File: src/rtl/led_pwm_engine.sv
// led_pwm_engine: register-programmed multi-channel LED PWM driver with group dim/blink; define LED_FADE_EN for duty fading
module led_pwm_engine #(
    parameter int NUM_CH   = 8,
    parameter int PWM_BITS = 8,
    parameter int PRESCALE = 4
) (
    input  logic              clk,
    input  logic              reset_n,
    input  logic              wr_en,
    input  logic              rd_en,
    input  logic [7:0]        addr,
    input  logic [7:0]        wdata,
    output logic [7:0]        rdata,
    output logic              rvalid,
    output logic [NUM_CH-1:0] leds
);
    typedef logic [PWM_BITS-1:0] duty_t;

    logic              sleep_q, sleep_d, dmblnk_q, dmblnk_d, invrt_q, invrt_d;
    logic [7:0]        grppwm_q, grppwm_d, grpfreq_q, grpfreq_d, fadestep_q, fadestep_d;
    logic [1:0]        ledout_q [NUM_CH];
    logic [1:0]        ledout_d [NUM_CH];
    duty_t             pwm_q [NUM_CH];
    duty_t             pwm_d [NUM_CH];
    duty_t             eff [NUM_CH];
    logic [15:0]       pre_q, pre_d;
    duty_t             cnt_q, cnt_d;
    logic [7:0]        gpre_q, gpre_d, gcnt_q, gcnt_d;
    logic [7:0]        rdata_q, rdata_d, rd_mux;
    logic              rvalid_q;
    logic [NUM_CH-1:0] leds_q, leds_d, leds_raw;
    logic              tick, wrap, gclr, gate;

    assign rdata  = rdata_q;
    assign rvalid = rvalid_q;
    assign leds   = leds_q;

    // PWM timebase and group counter; all counting freezes while asleep, a DMBLNK change or GRPFREQ write restarts the group
    always_comb begin
        tick   = !sleep_q && pre_q == 16'(PRESCALE - 1);
        wrap   = tick && cnt_q == '1;
        gclr   = wr_en && ((addr == 8'h00 && wdata[3] != dmblnk_q) || addr == 8'h02);
        pre_d  = sleep_q ? pre_q : (tick ? '0 : pre_q + 16'd1);
        cnt_d  = tick ? cnt_q + duty_t'(1) : cnt_q;
        gpre_d = gpre_q;
        gcnt_d = gcnt_q;
        if (wrap) begin
            if (!dmblnk_q || gpre_q == grpfreq_q) begin
                gpre_d = '0;
                gcnt_d = gcnt_q + 8'd1;
            end else begin
                gpre_d = gpre_q + 8'd1;
            end
        end
        if (gclr) begin
            gpre_d = '0;
            gcnt_d = '0;
        end
    end

    // Register file writes; unmapped addresses and reserved bits fall through untouched
    always_comb begin
        sleep_d    = sleep_q;
        dmblnk_d   = dmblnk_q;
        invrt_d    = invrt_q;
        grppwm_d   = grppwm_q;
        grpfreq_d  = grpfreq_q;
        fadestep_d = fadestep_q;
        ledout_d   = ledout_q;
        pwm_d      = pwm_q;
        if (wr_en) begin
            if (addr == 8'h00) {sleep_d, dmblnk_d, invrt_d} = wdata[4:2];
            if (addr == 8'h01) grppwm_d = wdata;
            if (addr == 8'h02) grpfreq_d = wdata;
`ifdef LED_FADE_EN
            if (addr == 8'h03) fadestep_d = wdata;
`endif
            for (int i = 0; i < NUM_CH; i++) begin
                if (addr == 8'(8 + i / 4)) ledout_d[i] = wdata[2*(i%4) +: 2];
                if (addr == 8'(32 + i)) pwm_d[i] = duty_t'(wdata);
            end
        end
    end

`ifdef LED_FADE_EN
    duty_t duty_q [NUM_CH];
    duty_t duty_d [NUM_CH];
    duty_t step;

    // Effective duty slews toward PWMi by FADESTEP per PWM period, landing exactly on target; zero step tracks immediately
    always_comb begin
        step = duty_t'(fadestep_q);
        for (int i = 0; i < NUM_CH; i++) begin
            duty_d[i] = duty_q[i];
            eff[i]    = fadestep_q == 8'h00 ? pwm_q[i] : duty_q[i];
            if (fadestep_q == 8'h00) duty_d[i] = pwm_q[i];
            else if (wrap && pwm_q[i] > duty_q[i]) duty_d[i] = (pwm_q[i] - duty_q[i] <= step) ? pwm_q[i] : duty_q[i] + step;
            else if (wrap) duty_d[i] = (duty_q[i] - pwm_q[i] <= step) ? pwm_q[i] : duty_q[i] - step;
        end
    end

    // Effective duty registers
    always_ff @(posedge clk or negedge reset_n) begin
        if (!reset_n) duty_q <= '{default: '0};
        else          duty_q <= duty_d;
    end
`else
    // Effective duty is the programmed duty
    always_comb begin
        for (int i = 0; i < NUM_CH; i++) eff[i] = pwm_q[i];
    end
`endif

    // Read mux captured on rd_en (pre-write values) and per-channel LED mode selection
    always_comb begin
        rd_mux = 8'h00;
        if (addr == 8'h00) rd_mux = {3'b000, sleep_q, dmblnk_q, invrt_q, 2'b00};
        if (addr == 8'h01) rd_mux = grppwm_q;
        if (addr == 8'h02) rd_mux = grpfreq_q;
        if (addr == 8'h03) rd_mux = fadestep_q;
        gate     = gcnt_q < grppwm_q;
        leds_raw = '0;
        for (int i = 0; i < NUM_CH; i++) begin
            if (addr == 8'(8 + i / 4)) rd_mux[2*(i%4) +: 2] = ledout_q[i];
            if (addr == 8'(32 + i)) rd_mux = 8'(pwm_q[i]);
            leds_raw[i] = ledout_q[i] == 2'b01 || (ledout_q[i][1] && cnt_q < eff[i] && (!ledout_q[i][0] || gate));
        end
        rdata_d = rd_en ? rd_mux : rdata_q;
        leds_d  = sleep_q ? '0 : leds_raw ^ {NUM_CH{invrt_q}};
    end

    // State registers with asynchronous clear
    always_ff @(posedge clk or negedge reset_n) begin
        if (!reset_n) begin
            sleep_q    <= 1'b0;
            dmblnk_q   <= 1'b0;
            invrt_q    <= 1'b0;
            grppwm_q   <= '0;
            grpfreq_q  <= '0;
            fadestep_q <= '0;
            ledout_q   <= '{default: '0};
            pwm_q      <= '{default: '0};
            pre_q      <= '0;
            cnt_q      <= '0;
            gpre_q     <= '0;
            gcnt_q     <= '0;
            rdata_q    <= '0;
            rvalid_q   <= 1'b0;
            leds_q     <= '0;
        end else begin
            sleep_q    <= sleep_d;
            dmblnk_q   <= dmblnk_d;
            invrt_q    <= invrt_d;
            grppwm_q   <= grppwm_d;
            grpfreq_q  <= grpfreq_d;
            fadestep_q <= fadestep_d;
            ledout_q   <= ledout_d;
            pwm_q      <= pwm_d;
            pre_q      <= pre_d;
            cnt_q      <= cnt_d;
            gpre_q     <= gpre_d;
            gcnt_q     <= gcnt_d;
            rdata_q    <= rdata_d;
            rvalid_q   <= rd_en;
            leds_q     <= leds_d;
        end
    end
endmodule

File: config.mk
export PLATFORM = ihp-sg13g2
export DESIGN_NAME = led_pwm_engine
export DESIGN_NICKNAME = d
export VERILOG_FILES = /design/src/rtl/led_pwm_engine.sv
export SDC_FILE = /design/constraint.sdc
export NUM_CORES = 1
export LEC_CHECK = 0
export ABC_AREA = 1
export ABC_CLOCK_PERIOD_IN_PS = 2000
export BUFFER_PORTS_ARGS = -buffer_cell sg13g2_buf_1
export CAP_MARGIN = 25
export CORE_MARGIN = 30
export CORE_UTILIZATION = 61
export DETAILED_ROUTE_END_ITERATION = 8
export PLACE_DENSITY = 0.86
export SLEW_MARGIN = 15
export SYNTH_ARGS = -nofsm -noshare
export SYNTH_HDL_FRONTEND = slang
export SYNTH_SLANG_ARGS = --single-unit
File: constraint.sdc
create_clock -name clk -period 2 [get_ports clk]
set_clock_uncertainty 0.15 [all_clocks]
set_input_delay 0.1 -clock clk [delete_from_list [all_inputs] [get_ports clk]]
set_output_delay 0.1 -clock clk [all_outputs]
set_load 0.01 [all_outputs]
Word level (Yosys, flattened, before mapping)
Index checks and enable logic that the tools add are counted.

word-level totals
  output and inout port bits = 17
  input port bits = 20
  register bits = 156

operators by class
  reduce and logical (&&, ||, !) cells = 65
  bitwise logic cells = 1
  equal/unequal tests = 25
  $lt $le $gt $ge = 9
  add/sub/neg operators = 4
  multiplexer cells = 28

operators with widths
  operator               count
  $mux 8                 18
  $lt 8x8->1             9
  $eq 8x6->1 const B     8
  $reduce_and 2->1       14
  $add 8x1->8 const B    3
  $logic_and 1x1->1      20
  $logic_or 1x1->1       18
  $add 16x1->16 const B  1
  $eq 16x2->1 const B    1
  $eq 2x1->1 const B     8
  $eq 8x2->1 const B     2
  $eq 8x4->1 const B     2
  $mux 16                1
  $mux 2                 8
  $logic_not 1->1        10
  $eq 8x1->1 const B     1
  $eq 8x8->1             1
  $eq 8x8->1 const B     1
  $logic_not 8->1        1
  $xor 8x8->8            1
  $mux 5                 1
  $reduce_bool 2->1      2
  $ne 1x1->1             1

Depth between registers and ports, before layout
  depth after elaboration = 21
  mapped depth = 16
  mapped depth without buffers = 16

Worst setup path after synthesis
No wires, ideal clock.

  kind = register -> register
  start point = reg sleep_q
  end point = reg gcnt_q[1]
  arrival time = 1.409 ns
  setup time = 0.126 ns
  data required time = 1.724 ns
  cell stages (with the launch flop) = 15
  setup slack = 0.314 ns
  period minus slack after synthesis = 1.686 ns
  buffers on the path = 3
  path through = dfrbpq_1 -> buf_16 -> inv_8 -> nand2_2 -> nor2b_2 -> nand3_1 -> nor3_2 -> nand3_1 -> nor3_2 -> nor2_2 -> buf_8 -> nor2_2 -> buf_8 -> nand3_1 -> o21ai_1

between the ends
  cells in the longest elaborated chain, start to end = 5

RTL lines
  item                                line  text
  from (decl)                         19    logic sleep_q, sleep_d, dmblnk_q, dmblnk_d, invrt_q, invrt_d;
  from (signal assigned)              151   sleep_q <= sleep_d;
  $logic_not 1->1                     40    tick = !sleep_q && pre_q == 16'(PRESCALE - 1);
  $logic_and 1x1->1                   40
  $logic_and 1x1->1                   41    wrap = tick && cnt_q == '1;
  $reduce_bool 2->1 (no source line)  -
  $reduce_and 2->1 (no source line)   -
  to (signal assigned)                162   gcnt_q <= gcnt_d;
  to (decl)                           28    logic [7:0] gpre_q, gpre_d, gcnt_q, gcnt_d;

Every way passes these cells.
A chain may end at the register's enable or synchronous reset.

Final worst setup path
  start point = reg sleep_q
  end point = reg gcnt_q[5]

Same word-level chain as after synthesis.

==> flow_summary_export.csv <==
group,metric,value,unit
outcome,status,"finished, violations left",
outcome,violations_in_the_final_reports,"max-fanout violations",
clock_tree,numClockSinks,156,
global_route,overflow,0,
drt,metal4WireLength,3.12,mm
synth,synth.yosys.seq_area_share,51.8,%
drt,wl,32.9,mm
sta,number_of_max_fanout_violations_in_the_final_report,1,
sta,fin_ws,0.171,ns
drt,via_per_inst,6.93,
sta,timing_worst_slew_pin_value,0.463,ns
pwr,total_leakage_power,548,nW
synth,mappedNetlistArea,14800,um^2
synth,post_synth_num_cell_types,31,
sta,grt_setup_unrepaired,"no",
drt,drt_iter0_drc,721,
floorplanning,fp-row-count,41,
synth,synth.area.top_cells,"dfrbpq_1 52%, nand2_1 11%, o21ai_1 8.5%",
floorplanning,die_width,216,um
global_route,first_global_vias,7412,
sta,tns,0,ns
floorplanning,starting_density_of_the_core,61.4,%
sta,relSlewSlack,81.6,%
finish,finish.net_count,1160,
sta,timing.final.crit_period,1.83,ns
clock_tree,clockRootBuffer,"buf_8",
floorplanning,boundaryPins,37,
pwr,max-vdd-ir-drop,20.4,mV
finish,final_layout_size_suffix_gt1_share,6.22,%
finish,mostFrequentLayoutCell,"nand2_1",
placed_design,worst_setup_slack_after_placement,0.149,ns
synth,yosysWarningCount,1,
placed_design,hpwl,24.7,mm
critical_path,critical_path.max_fanout,8,
drt,route.detailed.wl_per_inst,28.8,um
clock_tree,worst_setup_hold_path_clk_slew,0.03,ns
critical_path,critPathArrivalTime,1.93,ns
floorplanning,well_tap_count,0,
sta,report.final.setup_viol,0,
floorplanning,area_of_the_placeable_core,24000,um^2
finish,antenna-diode-count,0,
pwr,total_chip_power,8.49,mW
sta,timing.fmax,547,MHz
clock_tree,clkLatencyLatePin,0.38,ns
clock_tree,cts_made_buffers,49,
placed_design,dpl_cell_area,15300,um^2
drt,detail_route.drc_violations,0,
drt,dr_total_vias,7918,
sta,layout_worst_path_cycle_share,91.4,%
placed_design,post-place-cells,1078,
clock_tree,cts_tree,"done",
finish,instances_no_fill,1142,
finish,finish.instance_area,17100,um^2
global_route,number_of_antenna_violations_at_the_first_check_in_global_routing,0,
finish,layout.core_utilization,71.0,%
clock_tree,htreeDepth,5,
drt,drt_pre_antenna_iters,5,
drt,metal2_length,15.3,mm
job,max-cap-violations,0,
finish,most_frequent_cells_in_the_layout,"220 x nand2_1, 155 x dfrbpq_1, 138 x o21ai_1",
floorplanning,die-area,46500,um^2
min_path,worst_hold_path_type,"in2reg",
sta,slew_viol_final,0,
critical_path,crit_path_start_kind,"register",
floorplanning,die_y,216,um
synth,synthDominantCellAreaShare,51.8,%
synth,synth_nets,1009,
global_route,grt_use_total,9.57,%
clock_tree,postCtsSetupBuffers,0,
min_path,min_delay_src,"addr[0]",
global_route,grt_pass1_wl,50.6,mm
critical_path,crit_type,"reg2reg",
placed_design,routabilityCongestion,0.542,
sta,timing.hold.ws,0.117,ns
drt,wl_metal3,14.3,mm
critical_path,crit_path_start,"sleep_q",
placed_design,buffer_ports.inserted,36,
critical_path,worst_r2r_path_cells,13,
drt,route.antenna.remaining_nets,0,
critical_path,crit-reg2reg-launch,"sleep_q",
synth,post_synth_inst_count,989,
finish,flow.area_growth_from_synthesis,15.6,%
critical_path,setup.worst_path.end_class,"register",
sta,timing.final.hold_violations,0,
global_route,pin_count_of_the_biggest_net_entering_global_routing,17,
pwr,powerDensity,498,nW/um^2
synth,yosys_register_bits,156,
synth,synth.avg_cell_area,14.9,um^2
critical_path,timing.critical_path.required,2.10,ns
min_path,whs_path_depth,5,
finish,fillerInstances,1080,
synth,synth_top_area_cell,"dfrbpq_1",
clock_tree,clock_tree.buffer_depth,3,
-- cells in the mapped netlist, drive strengths merged --
cell type	n
nand2	222
dfrbpq	156
o21ai	138
inv	106
nor2	70
a22oi	64
a21oi	39
buf	39
nand3	37
xnor2	23
nor2b	20
nand2b	16
nor3	16
nand4	12
a221oi	9
nor4	9
xor2	8
a21o	2
nand3b	2
and2	1
-- layout make-up --
cell class | instances | area [um^2] | share of cell area, %
Inverter | 106 | 591 | 3.47
Sequential cell | 156 | 7640 | 44.8
Clock inverter | 4 | 21.8 | 0.128
Multi-Input combinational cell | 688 | 6160 | 36.1
Timing Repair Buffer | 139 | 1130 | 6.64
Clock buffer | 49 | 1500 | 8.82
-- metal layers --
layer   GRT usage, %  share of wire (%)  vias to the layer above
Metal5             0               0.70                        -
Metal3          15.1                 43                      503
Metal1             -                  -                     3769
Metal4         0.326                9.5                       26
Metal2          23.8                 46                     3620
-- flip-flops by register name, indices dropped and copies added, names as in the netlist --
register and count:
rvalid 1, ledout_q 16, eff 64, cnt_q 8, leds 8, rdata 8
sleep_q 1, dmblnk_q 1, gcnt_q 8, gpre_q 8, grppwm_q 8, grpfreq_q 8
pre_q 16, invrt_q 1
-- logic make-up after synthesis --
group,after synthesis,share of synthesized area [%]
and+or+nand+nor,405,22.0
buffers and inverters,145,6.46
DFF,156,51.8
xor gates and xnor gates,31,3.05
AOI/OAI and AO/OA,252,16.7
-- power breakdown --
group / switching, mW / internal (mW)
Sequential: 0.119 / 4.45
Clock: 1.05 / 2.38
Combinational: 0.301 / 0.192
-- timing repair --
| action | in CTS | in global routing |
|---|---|---|
| endpoints found under the setup margin | 0 | 4 |
| endpoints found under the hold margin | 46 | 0 |
| hold buffers | 11 | 0 |
| resized for setup | 0 | 1 |
-- worst max-delay path, cell delays in order, from the launching register on --
cell and delay (ns):
dfrbpq_2 0.24, inv_8 0.04, nand2_2 0.06, nor2b_2 0.09, nand3_1 0.11, nor3_2 0.15, nand3_1 0.15, nor3_2 0.16
nor2_2 0.08, nor2_2 0.12, buf_1 0.17, nand2_1 0.10, nand2_1 0.05, a21oi_1 0.03
-- path summary, 6_finish.rpt --
path,end,slack [ns]
setup / recovery,gcnt_q[5],0.17
hold / removal,eff[52],0.12
setup reg to reg,gcnt_q[5],0.17
hold reg to reg,rdata[2],0.14
max in group asynchronous,leds[6],0.86
min in group asynchronous,gpre_q[6],0.28
Power figures use the tool's default switching activity.
